## src/rtl/alu_rstation_bank.sv

```systemverilog
// Multi-entry ALU reservation station: dispatch into free slots, CDB operand wakeup with
// same-cycle bypass, oldest-ready select with a sticky selection under issue back-pressure.
module alu_rstation_bank #(
  parameter int WIDTH     = 32,
  parameter int ROB       = 3,
  parameter int C_WIDTH   = 4,
  parameter int DEPTH     = 4,
  parameter int CDB_PORTS = 2
) (
  input  logic                          clk,
  input  logic                          globalReset_n,
  input  logic                          flush,
  input  logic                          disp_valid,
  output logic                          disp_ready,
  input  logic                          disp_rdy1,
  input  logic                          disp_rdy2,
  input  logic [WIDTH-1:0]              disp_val1,
  input  logic [WIDTH-1:0]              disp_val2,
  input  logic [ROB-1:0]                disp_rob1,
  input  logic [ROB-1:0]                disp_rob2,
  input  logic [ROB-1:0]                disp_robInstr,
  input  logic [C_WIDTH-1:0]            disp_ctrl,
  input  logic [CDB_PORTS-1:0]          cdb_valid,
  input  logic [CDB_PORTS*ROB-1:0]      cdb_rob,
  input  logic [CDB_PORTS*WIDTH-1:0]    cdb_result,
  output logic                          issue_valid,
  input  logic                          issue_ready,
  output logic [ROB-1:0]                issue_rob,
  output logic [C_WIDTH-1:0]            issue_ctrl,
  output logic [WIDTH-1:0]              issue_src1,
  output logic [WIDTH-1:0]              issue_src2,
  output logic [$clog2(DEPTH+1)-1:0]    occupancy
);

  localparam int OW = $clog2(DEPTH+1);

  typedef struct packed {
    logic             hit;
    logic [WIDTH-1:0] val;
  } snoop_t;

  // Lowest-numbered matching CDB port wins, so scan from the top and let lower ports overwrite.
  function automatic snoop_t snoop(input logic [ROB-1:0]             tag,
                                   input logic [CDB_PORTS-1:0]       vld,
                                   input logic [CDB_PORTS*ROB-1:0]   rob,
                                   input logic [CDB_PORTS*WIDTH-1:0] res);
    snoop_t s;
    s = '0;
    for (int p = CDB_PORTS-1; p >= 0; p--) begin
      if (vld[p] && (rob[p*ROB +: ROB] == tag)) begin
        s.hit = 1'b1;
        s.val = res[p*WIDTH +: WIDTH];
      end
    end
    return s;
  endfunction

  // Entry state
  logic [DEPTH-1:0]   r_busy;
  logic [DEPTH-1:0]   r_lock_oh;
  logic [DEPTH-1:0]   r_rdy1;
  logic [DEPTH-1:0]   r_rdy2;
  logic [DEPTH-1:0]   r_older [DEPTH];   // r_older[i][j]: entry i was dispatched before entry j
  logic [ROB-1:0]     r_rob   [DEPTH];
  logic [ROB-1:0]     r_tag1  [DEPTH];
  logic [ROB-1:0]     r_tag2  [DEPTH];
  logic [C_WIDTH-1:0] r_ctrl  [DEPTH];
  logic [WIDTH-1:0]   r_val1  [DEPTH];
  logic [WIDTH-1:0]   r_val2  [DEPTH];

  snoop_t             w_snp1 [DEPTH];
  snoop_t             w_snp2 [DEPTH];
  snoop_t             w_dsnp1;
  snoop_t             w_dsnp2;
  logic [WIDTH-1:0]   w_op1  [DEPTH];
  logic [WIDTH-1:0]   w_op2  [DEPTH];
  logic [DEPTH-1:0]   w_elig;
  logic [DEPTH-1:0]   w_oldest_oh;
  logic [DEPTH-1:0]   w_sel_oh;
  logic [DEPTH-1:0]   w_free_oh;
  logic [DEPTH-1:0]   w_disp_oh;
  logic [DEPTH-1:0]   w_fire_oh;
  logic               w_disp;
  logic               w_fire;
  logic [ROB-1:0]     w_rob_mux;
  logic [C_WIDTH-1:0] w_ctrl_mux;
  logic [WIDTH-1:0]   w_src1_mux;
  logic [WIDTH-1:0]   w_src2_mux;

  // Wakeup snoop per stored operand; an operand is usable now if stored-ready or hit this cycle.
  always_comb begin
    w_dsnp1 = snoop(disp_rob1, cdb_valid, cdb_rob, cdb_result);
    w_dsnp2 = snoop(disp_rob2, cdb_valid, cdb_rob, cdb_result);
    for (int i = 0; i < DEPTH; i++) begin
      w_snp1[i] = snoop(r_tag1[i], cdb_valid, cdb_rob, cdb_result);
      w_snp2[i] = snoop(r_tag2[i], cdb_valid, cdb_rob, cdb_result);
      w_op1[i]  = r_rdy1[i] ? r_val1[i] : w_snp1[i].val;
      w_op2[i]  = r_rdy2[i] ? r_val2[i] : w_snp2[i].val;
      w_elig[i] = r_busy[i] && (r_rdy1[i] || w_snp1[i].hit) && (r_rdy2[i] || w_snp2[i].hit);
    end
  end

  // NOTE: every combinational output gets a default before any conditional write, so no latch is inferred.
  always_comb begin
    w_oldest_oh = '0;
    for (int i = 0; i < DEPTH; i++) begin
      w_oldest_oh[i] = w_elig[i];
      for (int j = 0; j < DEPTH; j++) begin
        if ((j != i) && w_elig[j] && r_older[j][i]) w_oldest_oh[i] = 1'b0;
      end
    end
  end

  assign w_sel_oh    = (|r_lock_oh) ? r_lock_oh : w_oldest_oh;
  assign issue_valid = |w_elig;
  assign w_fire      = issue_valid && issue_ready;
  assign w_fire_oh   = w_fire ? w_sel_oh : '0;

  // Isolate the lowest clear bit of r_busy: the lowest-index idle entry.
  assign w_free_oh   = ~r_busy & (r_busy + DEPTH'(1));
  assign disp_ready  = ~(&r_busy);
  assign w_disp      = disp_valid && disp_ready && !flush;
  assign w_disp_oh   = w_disp ? w_free_oh : '0;
  assign occupancy   = OW'($countones(r_busy));

  always_comb begin
    w_rob_mux  = '0;
    w_ctrl_mux = '0;
    w_src1_mux = '0;
    w_src2_mux = '0;
    for (int i = 0; i < DEPTH; i++) begin
      if (w_sel_oh[i]) begin
        w_rob_mux  = w_rob_mux  | r_rob[i];
        w_ctrl_mux = w_ctrl_mux | r_ctrl[i];
        w_src1_mux = w_src1_mux | w_op1[i];
        w_src2_mux = w_src2_mux | w_op2[i];
      end
    end
  end

  // With nothing selected the mux yields zeros; control idles at the all-ones NOP encoding.
  assign issue_rob  = w_rob_mux;
  assign issue_src1 = w_src1_mux;
  assign issue_src2 = w_src2_mux;
  assign issue_ctrl = issue_valid ? w_ctrl_mux : '1;

  // NOTE: sequential state is written with non-blocking assignments so all flops update from pre-edge values.
  always_ff @(posedge clk or negedge globalReset_n) begin
    if (!globalReset_n) begin
      r_busy    <= '0;
      r_lock_oh <= '0;
    end else begin
      r_busy    <= flush ? '0 : ((r_busy & ~w_fire_oh) | w_disp_oh);
      r_lock_oh <= (!flush && issue_valid && !issue_ready) ? w_sel_oh : '0;
    end
  end

  // NOTE: payload and age storage are not reset; r_busy qualifies every read of them.
  always_ff @(posedge clk) begin
    for (int i = 0; i < DEPTH; i++) begin
      if (w_disp_oh[i]) begin
        r_rob[i]  <= disp_robInstr;
        r_ctrl[i] <= disp_ctrl;
        r_tag1[i] <= disp_rob1;
        r_tag2[i] <= disp_rob2;
        r_rdy1[i] <= disp_rdy1 || w_dsnp1.hit;
        r_rdy2[i] <= disp_rdy2 || w_dsnp2.hit;
        r_val1[i] <= disp_rdy1 ? disp_val1 : w_dsnp1.val;
        r_val2[i] <= disp_rdy2 ? disp_val2 : w_dsnp2.val;
      end else if (r_busy[i]) begin
        if (!r_rdy1[i] && w_snp1[i].hit) begin
          r_rdy1[i] <= 1'b1;
          r_val1[i] <= w_snp1[i].val;
        end
        if (!r_rdy2[i] && w_snp2[i].hit) begin
          r_rdy2[i] <= 1'b1;
          r_val2[i] <= w_snp2[i].val;
        end
      end
      // A newly written entry is younger than every entry currently busy.
      for (int j = 0; j < DEPTH; j++) begin
        if (w_disp_oh[j])      r_older[i][j] <= r_busy[i];
        else if (w_disp_oh[i]) r_older[i][j] <= 1'b0;
      end
    end
  end

endmodule

```

## config.mk

```make
export PLATFORM = asap7
export DESIGN_NAME = alu_rstation_bank
export DESIGN_NICKNAME = d
export VERILOG_FILES = /design/src/rtl/alu_rstation_bank.sv
export SDC_FILE = /design/constraint.sdc
export NUM_CORES = 1
export LEC_CHECK = 0
export ABC_AREA = 1
export BUFFER_PORTS_ARGS = -buffer_cell BUFx3_ASAP7_75t_R
export CORE_ASPECT_RATIO = 0.7
export CORE_MARGIN = 1
export CORE_UTILIZATION = 52
export CORNER = TC
export DETAILED_ROUTE_END_ITERATION = 6
export PLACE_DENSITY_LB_ADDON = 0.12
export SLEW_MARGIN = 30
export SYNTH_ARGS = -nofsm -noshare
export SYNTH_HDL_FRONTEND = slang
export SYNTH_SLANG_ARGS = --single-unit
```

## constraint.sdc

```tcl
# times in ps, capacitances in fF
create_clock -name clk -period 518 [get_ports clk]
set_input_delay 77.7 -clock clk [delete_from_list [all_inputs] [get_ports clk]]
set_output_delay 77.7 -clock clk [all_outputs]
set_load 10 [all_outputs]
```

==> run_results.csv, run 1 <==
group,metric,value,unit
setup_path,cp.arrival,501,ps
place,place.gp.congestion,0.626,
drt,route.m4.wl,1950,µm
pwr,p_int,1.65,mW
run_status,violations,"negative setup slack",
sta,finalSetupViolCount,71,
drt,wirelength_m2,4410,µm
pwr,switching_share,36.5,%
drt,vias,33900,
setup_path,ff2ff_setup_slack,39,ps
setup_path,crit_start,"r_tag1[0][0]",
synthesis,synth_top_area_cell,"DFFHQNx1",
sta,rsz0062_at_grt,"true",
place,io_buffers,231,
layout,drive_above_1_share,31.6,%
pwr,p_seq_share,38.8,%
setup_path,crit_path_max_fanout,8,
clock_tree,worstSkewPairLatency,101,ps
clock_tree,cts_tree,"built",
sta,timing.final.ws_setup,-60.9,ps
sta,finClkSkew,14.6,ps
layout,final_common_cell,"NOR2x1",
clock_tree,cts_sinks,336,
global_route,grt_pass1_vias,30200,
floorplanning,initial_core_util,52.4,%
synthesis,syn_area_per_cell,0.119,µm²
place,hpwl,9130,µm
layout,filler_cell_count,4083,
pwr,p_sw,0.951,mW
clock_tree,htree_levels,1,
pwr,cellPowerDensity,5810,nW/µm²
global_route,overflow,0,
sta,period_share,112,%
sta,worstMarginPinSlew,212,ps
pwr,p_leak,433,nW
floorplanning,fp.dieW,35.4,µm
global_route,grt_first_pass_wirelength,18500,µm
sta,fmaxAchievable,1.73,GHz
floorplanning,die_y,25.4,µm
clock_tree,root_buffer,"BUFx8",
floorplanning,ios,232,
job,maxCapViolCount,0,
floorplanning,core,775,µm²
pwr,combPwrFrac,38.1,%
setup_path,critPathLaunchType,"flip-flop",
sta,slew_headroom,33.7,%
synthesis,seq_area_frac_synth,24.3,%
sta,final_max_slew_viol_count,0,
drt,drc,0,
place,place_area,427,µm²
floorplanning,num_rows,86,
pwr,fin_total_pwr,2.60,mW
clock_tree,clockBufferDepth,3,
global_route,grt.total_usage,16.7,%
synthesis,yosysWarningCount,1,
setup_path,worstPathRequired,440,ps
setup_path,critPathCaptureType,"output pin",
drt,drtIter0Drc,766,
sta,min_period,579,ps
setup_path,reg2reg_from,"r_tag1[0][0]",
run_status,outcome,"complete, but fails checks",
synthesis,synth_area,406,µm²
synthesis,ys_types,38,
synthesis,synth_area_leaders,"DFFHQNx1 24%, NOR2x1 13%, AO22x1 6.8%",
drt,wl_m3,6100,µm
drt,avgViaCountPerCell,8.88,
drt,first_pass_iters,4,
clock_tree,clk_pin_slew,21,ps
layout,design.final.nets,3751,
floorplanning,die_area,899,µm²
global_route,grt_max_degree,66,
setup_path,worst_r2r_path_depth,12,
setup_path,crit_type,"flip-flop to output pin",
drt,wl_per_cell,3.38,µm
layout,most-common-layout-cells,"592 x NOR2x1, 389 x INVx1, 323 x DFFHQNx1, 263 x BUFx3, 236 x AO21x1",
layout,design_area,448,µm²
synthesis,synth_top_area_share,23.5,%
hold_path,hold_class,"input pin to flip-flop",
pwr,peakVddDrop,2.74,mV
setup_path,r2r-end,"r_val1[0][17]",
layout,num_antenna_cells,0,
synthesis,synth_seq_cells,336,
layout,area_growth,10.3,%
synthesis,synthCells,3401,
sta,fin_tns_setup,-3774,ps
clock_tree,cts_made_buffers,20,
drt,drt-total-wl,12900,µm
sta,finalHoldViolCount,0,
setup_path,endpoint,"issue_src1[23]",
drt,ant_nets,0,
pwr,clockPowerShare,23.2,%
==> power by group through the flow <==
| stage | Combinational, mW | Clock, mW | Sequential [mW] |
|---|---|---|---|
| 2_1_floorplan | 0.772 | 0 | 1.03 |
| 5_1_grt | 1.02 | 0.622 | 1.01 |
| 3_3_place_gp | 0.922 | 0 | 1.03 |
| 6_report | 0.992 | 0.603 | 1.01 |
| 3_5_place_dp | 0.939 | 0 | 1.04 |
| 4_1_cts | 0.959 | 0.599 | 1.01 |
==> sequential cells by signal (all words and copies together), names as in the netlist <==
register   count
r_lock_oh      4
r_rdy1         4
r_val1       128
r_older       12
r_val2       128
r_rdy2         4
r_tag1        12
r_busy         4
r_rob         12
r_ctrl        16
r_tag2        12
==> Yosys cell counts, drive strengths merged <==
| cell type | number |
|---|---|
| TIEHI | 1 |
| NAND2 | 147 |
| NOR3 | 8 |
| OA21 | 161 |
| OA22 | 7 |
| AO22 | 212 |
| BUF | 263 |
| OR5 | 1 |
| AND2 | 148 |
| AND4 | 1 |
| XNOR2 | 18 |
| OR4 | 2 |
| AO21 | 236 |
| OR2 | 9 |
| NOR2 | 809 |
| AO221 | 174 |
| DFFHQN | 328 |
| DFFASRHQN | 8 |
| OR3 | 67 |
| INV | 402 |
| NAND3 | 5 |
| OA211 | 1 |
| AOI21 | 123 |
| FA | 1 |
| AOI22 | 124 |
| XOR2 | 26 |
| OAI22 | 2 |
| AND3 | 14 |
| OAI21 | 103 |
==> metal layers <==
layer | share of wire (%) | global-route usage (%) | vias up
M1 | - | - | 11900
M2 | 34 | 39.1 | 18500
M3 | 47 | 33.5 | 3154
M4 | 15 | 5.18 | 387
M5 | 3.6 | 3.54 | 4
M6 | 0.077 | 0.0823 | 2
M7 | 0.031 | 0.0563 | -
==> critical path, stage by stage, from the launching register on <==
cell      delay [ps]
DFFHQNx1          65
BUFx3             25
NAND2x1           10
NAND2x1           20
NOR2x2            21
NOR2x2            15
AOI21x1           16
NAND2x2           23
NOR2x1            15
NOR2x1            14
AOI21x1           21
BUFx6f            31
BUFx6f            35
NOR2x2            12
NOR2x1            14
NAND2x2           16
BUFx4f            27
==> worst min path at each step <==
stage	from	end	slack, ps	cells past startpoint
3_5_place_dp	r_older[0][3]	r_older[0][3]	54	1
3_3_place_gp	r_older[0][3]	r_older[0][3]	55	1
4_1_cts	disp_robInstr[0]	r_rob[1][0]	0.2	2
6_report	disp_robInstr[0]	r_rob[1][0]	4	2
5_1_grt	disp_rob1[1]	r_tag1[0][1]	0.1	2
2_1_floorplan	r_older[0][2]	r_older[0][2]	53	1
==> cell families (layout without fill, tap and decap cells) <==
family	after synthesis	in the layout	synth area share, %
and+or+nand+nor	1211	1211	30.1
AOI/OAI and AO/OA	1143	1143	33.5
buffers and inverters	665	864	10.3
DFF	336	336	24.3
xor gates and xnor gates	44	44	1.75
adders and majority gates	1	1	0.0502
other	1	8	0.0108
==> timing repair <==
action,4_1_cts,5_1_grt
hold buffers,9,2
pin swaps,15,31
setup buffers,15,6
hold endpoints to repair,35,5
endpoints found under the setup margin,71,71
cloned,1,1
resized for setup,133,74
==> final cells by class <==
cell class | instances | area, µm² | area share [%]
sequential | 336 | 98.8 | 22.0
timing repair buffer | 427 | 49.3 | 11.0
tie | 8 | 0.350 | 0.0781
clock inverter | 5 | 0.919 | 0.205
multi-input combinational | 2399 | 267 | 59.7
tap | 216 | 6.30 | 1.41
inverter | 402 | 17.8 | 3.96
clock buffer | 30 | 7.36 | 1.64
==> metrics by stage <==
stage | cells | setup slack [ps] | hold WS (ps) | util [%]
global route | 3823 | -78.5 | 0.140 | 57.8
CTS | 3811 | -56.1 | 0.166 | 57.2
detailed placement | 3751 | -3.61 | 54.4 | 55.2
finish | 3823 | -60.9 | 3.66 | 57.8
global placement | 3747 | -1.40 | 54.8 | 55.0
floorplan | 3408 | 57.4 | 52.7 | -
Power figures use the tool's default switching activity.
==> run 2: changes to the inputs <==
CTS_BUF_LIST = BUFx16f_ASAP7_75t_R   (was default)
==> run 2 against run 1 <==
Compared with the run above:
- the flow still finishes with violations (negative setup slack)
- global-route usage hardly changed
- wire length up 0.39%
- sequential cell count stayed put
- clock power fell by 3%
- combinational power about the same
- final area is essentially flat
- utilization about the same
- setup slack gained 12 ps
- largest cell class unchanged
- largest power group unchanged
==> run_results.csv, run 2 (same netlist as run 1, synthesis figures left out) <==
group,metric,value,unit
drt,first_pass_iters,4,
sta,finClkSkew,12.9,ps
pwr,p_leak,435,nW
layout,fin_util,57.8,%
sta,finalHoldViolCount,0,
layout,final_common_cell,"NOR2x1",
sta,timing.final.ws_setup,-49.2,ps
setup_path,crit_type,"flip-flop to output pin",
floorplanning,core,775,µm²
sta,hold_ws,13.5,ps
place,pre_cts_slack,-3.61,ps
place,hpwl,9130,µm
clock_tree,worstSkewPairLatency,83,ps
clock_tree,cts_sinks,336,
layout,num_antenna_cells,0,
layout,reg_top3,"r_val1: 128 flops, r_val2: 128 flops, r_ctrl: 16 flops",
layout,most-common-layout-cells,"597 x NOR2x1, 392 x INVx1, 323 x DFFHQNx1, 267 x BUFx3, 236 x AO21x1",
floorplanning,num_rows,86,
global_route,grt_max_degree,66,
clock_tree,clockBufferDepth,3,
layout,design.final.nets,3747,
drt,drtIter0Drc,694,
sta,slew_headroom,32.6,%
floorplanning,fp.dieW,35.4,µm
clock_tree,cts_tree,"built",
layout,area_growth,10.3,%
run_status,violations,"negative setup slack",
global_route,overflow,0,
sta,final_max_slew_viol_count,0,
clock_tree,cts_made_buffers,20,
clock_tree,root_buffer,"BUFx16f",
drt,wl_m3,6080,µm
sta,finalSetupViolCount,71,
pwr,fin_total_pwr,2.59,mW
job,maxCapViolCount,0,
global_route,grt.total_usage,16.8,%
drt,wl_per_cell,3.40,µm
layout,final_cell_count_no_fill,3819,
drt,wirelength_m2,4370,µm
floorplanning,initial_core_util,52.4,%
pwr,peakVddDrop,2.50,mV
setup_path,critPathCaptureType,"output pin",
sta,worstMarginPinSlew,216,ps
drt,drc,0,
setup_path,cp.arrival,489,ps
run_status,outcome,"complete, but fails checks",
floorplanning,die_y,25.4,µm
place,place_inst,3751,
sta,min_period,567,ps
clock_tree,htree_levels,1,
sta,fmaxAchievable,1.76,GHz
drt,vias,33800,
drt,ant_nets,0,
setup_path,critPathLaunchType,"flip-flop",
drt,route.m4.wl,2020,µm
global_route,grt_first_pass_wirelength,18500,µm
global_route,grt_pass1_vias,30200,
drt,drt-total-wl,13000,µm
pwr,cellPowerDensity,5770,nW/µm²
place,io_buffers,231,
drt,avgViaCountPerCell,8.86,
sta,rsz0062_at_grt,"true",
clock_tree,clk_pin_slew,20,ps
floorplanning,ios,232,
setup_path,worstPathRequired,440,ps
place,place.gp.congestion,0.626,
layout,drive_above_1_share,31.3,%
sta,period_share,109,%
setup_path,crit_path_max_fanout,42,
hold_path,hold_class,"input pin to flip-flop",
floorplanning,die_area,899,µm²
run 2: changes by cell type in the layout (fill, tap and decap cells not counted), moves of 2 or more:
cell and change:
BUFx10 -3, BUFx12f +5, BUFx16f +2, BUFx2 -12, BUFx3 +4, BUFx6f -9, BUFx8 -3, INVx1 +3
INVx2 +6, NOR2x1 +5, NOR2x2 -5
run 2: layer usage:
layer	track usage [%]	up-vias	part of all wire, %
M1	-	11900	-
M2	39.1	18400	34
M3	33.5	3162	47
M4	5.26	395	16
M5	3.55	6	3.8
M6	0.0823	2	0.092
M7	0.0563	-	0.031
run 2: power by group:
part	internal [mW]	leakage (nW)	total (mW)	switching [mW]
Clock	0.277	11.3	0.584	0.306
Sequential	0.935	75.3	1.01	0.0758
Combinational	0.417	349	0.991	0.574
Total	1.63	435	2.59	0.956
run 2: timing repair:
item	4_1_cts	5_1_grt
pin swaps	17	32
setup endpoints to repair	71	71
hold buffers	2	0
setup buffers	13	8
cloned	2	5
resized for setup	145	61
hold endpoints to repair	8	0
run 2: area by class of cell:
class / instances / area, µm²
clock buffers: 20 / 6.42
well taps: 216 / 6.30
tie cells: 8 / 0.350
fillers: 4061 / 327
flip-flops and latches: 336 / 98.8
multi-input cells: 2399 / 267
inverters: 402 / 17.8
repair buffers: 423 / 49.7
clock inverters: 15 / 1.46
run 2: worst paths after layout:
path	startpoint	end	slack, ps	cells after the start
max reg2reg	r_tag1[0][1]	r_val1[0][21]	44	11
min reg2reg	r_older[0][3]	r_older[0][3]	56	1
min in group asynchronous	globalReset_n	r_busy[3]	21	3
min	flush	r_busy[1]	14	2
max	r_tag1[0][0]	issue_src1[16]	-49	15
max in group asynchronous	globalReset_n	r_lock_oh[2]	476	3
run 2: per-stage QoR:
stage | cell area [µm²] | setup TNS [ps]
after CTS | 443 | -2605
after floorplan | 407 | 0
after detailed placement | 427 | -12.6
final | 448 | -2481
after global placement | 426 | -2.20
after global routing | 448 | -3488
run 2: worst max-delay path, cell delays in order (launching register included):
cell and delay [ps]:
DFFHQNx1 65, BUFx3 27, NAND2x1 13, NAND2x1 15, NOR2x2 17, BUFx6f 20
BUFx12f 19, INVx4 14, BUFx5 34, OA21x2 25, AO21x1 29, OA21x2 28
NOR2x1 13, NOR2x1 18, NAND2x2 16, BUFx6f 23
==> run 3: changes to the inputs <==
==> constraint.sdc (replaced) <==
# times in ps, capacitances in fF
create_clock -name clk -period 518 [get_ports clk]
set_input_delay 51.8 -clock clk [delete_from_list [all_inputs] [get_ports clk]]
set_output_delay 51.8 -clock clk [all_outputs]
set_load 10 [all_outputs]
==> run 3 against run 2 <==
Compared with the run above:
- the run still ends with negative setup slack unresolved
- power is 1.4% higher
- largest cell class unchanged
- final area is 1.4% higher
- non-clock buffer count is 20 higher
- highest routed layer unchanged
- sequential share of layout area is 0.31 points lower
- setup slack better by 24 ps
- sequential cell count stayed put
==> run_results.csv, run 3 (same netlist as run 1, synthesis figures left out) <==
group,metric,value,unit
layout,most-common-layout-cells,"520 x NOR2x1, 389 x INVx1, 324 x DFFHQNx1, 289 x NOR2x2, 271 x BUFx3",
clock_tree,clk_pin_slew,19,ps
drt,drc,0,
setup_path,crit_chain,"XOR2x1, NAND2x2, NOR2x2, BUFx3, BUFx4, AO21x1, AO21x1, AO21x1, NOR2x2, NOR2x1, NAND2x2, BUFx6f",
run_status,outcome,"complete, but fails checks",
sta,fin_tns_setup,-1127,ps
place,place_inst,3692,
floorplanning,ios,232,
hold_path,hold_class,"input pin to flip-flop",
clock_tree,cts_tree,"built",
clock_tree,cts_sinks,336,
global_route,grt_pass1_vias,30100,
layout,drive_above_1_share,33.9,%
place,place.gp.congestion,0.623,
clock_tree,clockBufferDepth,3,
drt,drt-total-wl,12900,µm
drt,drtIter0Drc,664,
floorplanning,die_area,899,µm²
floorplanning,die_y,25.4,µm
place,pre_cts_slack,19.4,ps
place,hpwl,8790,µm
global_route,grt.total_usage,16.7,%
setup_path,worstPathRequired,466,ps
floorplanning,fp.dieW,35.4,µm
pwr,peakVddDrop,2.39,mV
pwr,p_leak,444,nW
pwr,clockPowerShare,22.9,%
drt,route.m4.wl,1850,µm
sta,min_period,543,ps
run_status,violations,"negative setup slack",
setup_path,cp_slowest_stage_delay,66,ps
pwr,p_int,1.65,mW
setup_path,cp.arrival,491,ps
drt,ant_nets,0,
job,maxCapViolCount,0,
setup_path,critPathLaunchType,"flip-flop",
drt,wl_m3,6170,µm
layout,design.final.nets,3767,
sta,finalSetupViolCount,71,
pwr,p_seq_share,38.5,%
layout,num_antenna_cells,0,
drt,vias,33800,
clock_tree,worstSkewPairLatency,82,ps
drt,wl_per_cell,3.37,µm
pwr,combPwrFrac,38.6,%
layout,final_cell_count_no_fill,3839,
layout,final_common_cell,"NOR2x1",
pwr,p_sw,0.978,mW
sta,final_max_slew_viol_count,0,
floorplanning,core,775,µm²
pwr,cellPowerDensity,5770,nW/µm²
sta,rsz0062_at_grt,"true",
sta,fmaxAchievable,1.84,GHz
clock_tree,root_buffer,"BUFx16f",
floorplanning,num_rows,86,
clock_tree,cts_made_buffers,20,
setup_path,crit_path_max_fanout,41,
sta,finalHoldViolCount,0,
drt,wirelength_m2,4460,µm
setup_path,path_common_cell,"AO21x1",
global_route,grt_first_pass_wirelength,18400,µm
drt,avgViaCountPerCell,8.82,
setup_path,worst_path_max_delay_cell,"DFFHQNx1",
floorplanning,initial_core_util,52.4,%
sta,finClkSkew,10.5,ps
layout,reg_top3,"r_val1: 128 flops, r_val2: 128 flops, r_ctrl: 16 flops",
layout,area_growth,11.8,%
sta,slew_headroom,19.3,%
sta,hold_ws,10.6,ps
pwr,switching_share,37.3,%
setup_path,path_buf_inv,3,
sta,period_share,105,%
drt,first_pass_iters,5,
sta,timing.final.ws_setup,-24.7,ps
sta,worstMarginPinSlew,258,ps
global_route,overflow,0,
place,io_buffers,231,
clock_tree,htree_levels,1,
setup_path,critPathCaptureType,"output pin",
setup_path,crit_type,"flip-flop to output pin",
layout,filler_cell_count,4042,
global_route,grt_max_degree,74,
setup_path,crit_family,"compound AO/OA/AOI/OAI gates",
## run 3: changes by cell type in the layout (fill, tap and decap cells not counted), sizes merged
cell     previous run  this run
BUF               443       464
CKINVDC             2         1
## run 3: power groups by stage
stage	registers (mW)	clock network, mW	logic (mW)
after floorplan	1.03	0	0.772
after global placement	1.03	0	0.905
after detailed placement	1.04	0	0.914
after CTS	1.01	0.596	0.971
after global routing	1.01	0.619	1.04
final	1.01	0.601	1.01
## run 3: routing by layer
layer / up-vias / GRT usage, % / part of all wire (%)
M1: 11900 / - / -
M2: 18600 / 38.1 / 34
M3: 2966 / 34.1 / 48
M4: 417 / 5.41 / 14
M5: 14 / 3.32 / 3.5
M6: 4 / 0.00686 / 0.023
M7: - / 0.0625 / 0.054
## run 3: through the flow
| step | util (%) | instance area, µm² | total power [mW] |
|---|---|---|---|
| finish | 58.6 | 454 | 2.62 |
| global route | 58.6 | 454 | 2.68 |
| CTS | 57.4 | 445 | 2.58 |
| detailed placement | 54.3 | 421 | 1.95 |
| global placement | 54.3 | 421 | 1.94 |
| floorplan | - | 407 | 1.80 |
## run 3: layout make-up
type	instances	area, µm²	share of cell area (%)
multi-input combinational	2399	272	59.9
sequential	336	98.8	21.7
timing repair buffer	443	51.2	11.3
inverter	402	17.8	3.92
clock buffer	21	6.74	1.48
tap	216	6.30	1.39
clock inverter	14	1.25	0.276
tie	8	0.350	0.0770
## run 3: path summary, 6_finish.rpt
| check | start | depth (start not counted) | to | slack, ps |
|---|---|---|---|---|
| min in group asynchronous | globalReset_n | 4 | r_busy[1] | 13 |
| worst min register to register | r_older[0][2] | 1 | r_older[0][2] | 56 |
| worst max-delay path | r_tag1[0][1] | 12 | issue_src1[15] | -25 |
| max in group asynchronous | globalReset_n | 4 | r_lock_oh[2] | 484 |
| worst max register to register | r_tag1[0][1] | 11 | r_val1[0][8] | 52 |
| worst min-delay path | issue_ready | 4 | r_busy[1] | 11 |
## run 3: worst register-to-register path, stage delays in order (launching register included)
cell and delay (ps):
DFFHQNx1 66, XOR2x1 35, NAND2x2 20, NOR2x2 16, NOR2x2 15, BUFx3 35, NOR2x2 51, NAND2x2 61
NAND2x1 26, INVx1 13, BUFx3 48, AO221x1 59
## run 3: timing repair
action	4_1_cts	5_1_grt
pin swaps	82	79
hold endpoints to repair	62	0
setup buffers	47	36
cloned	6	5
hold buffers	18	0
endpoints found under the setup margin	71	71
gates resized for setup	226	106
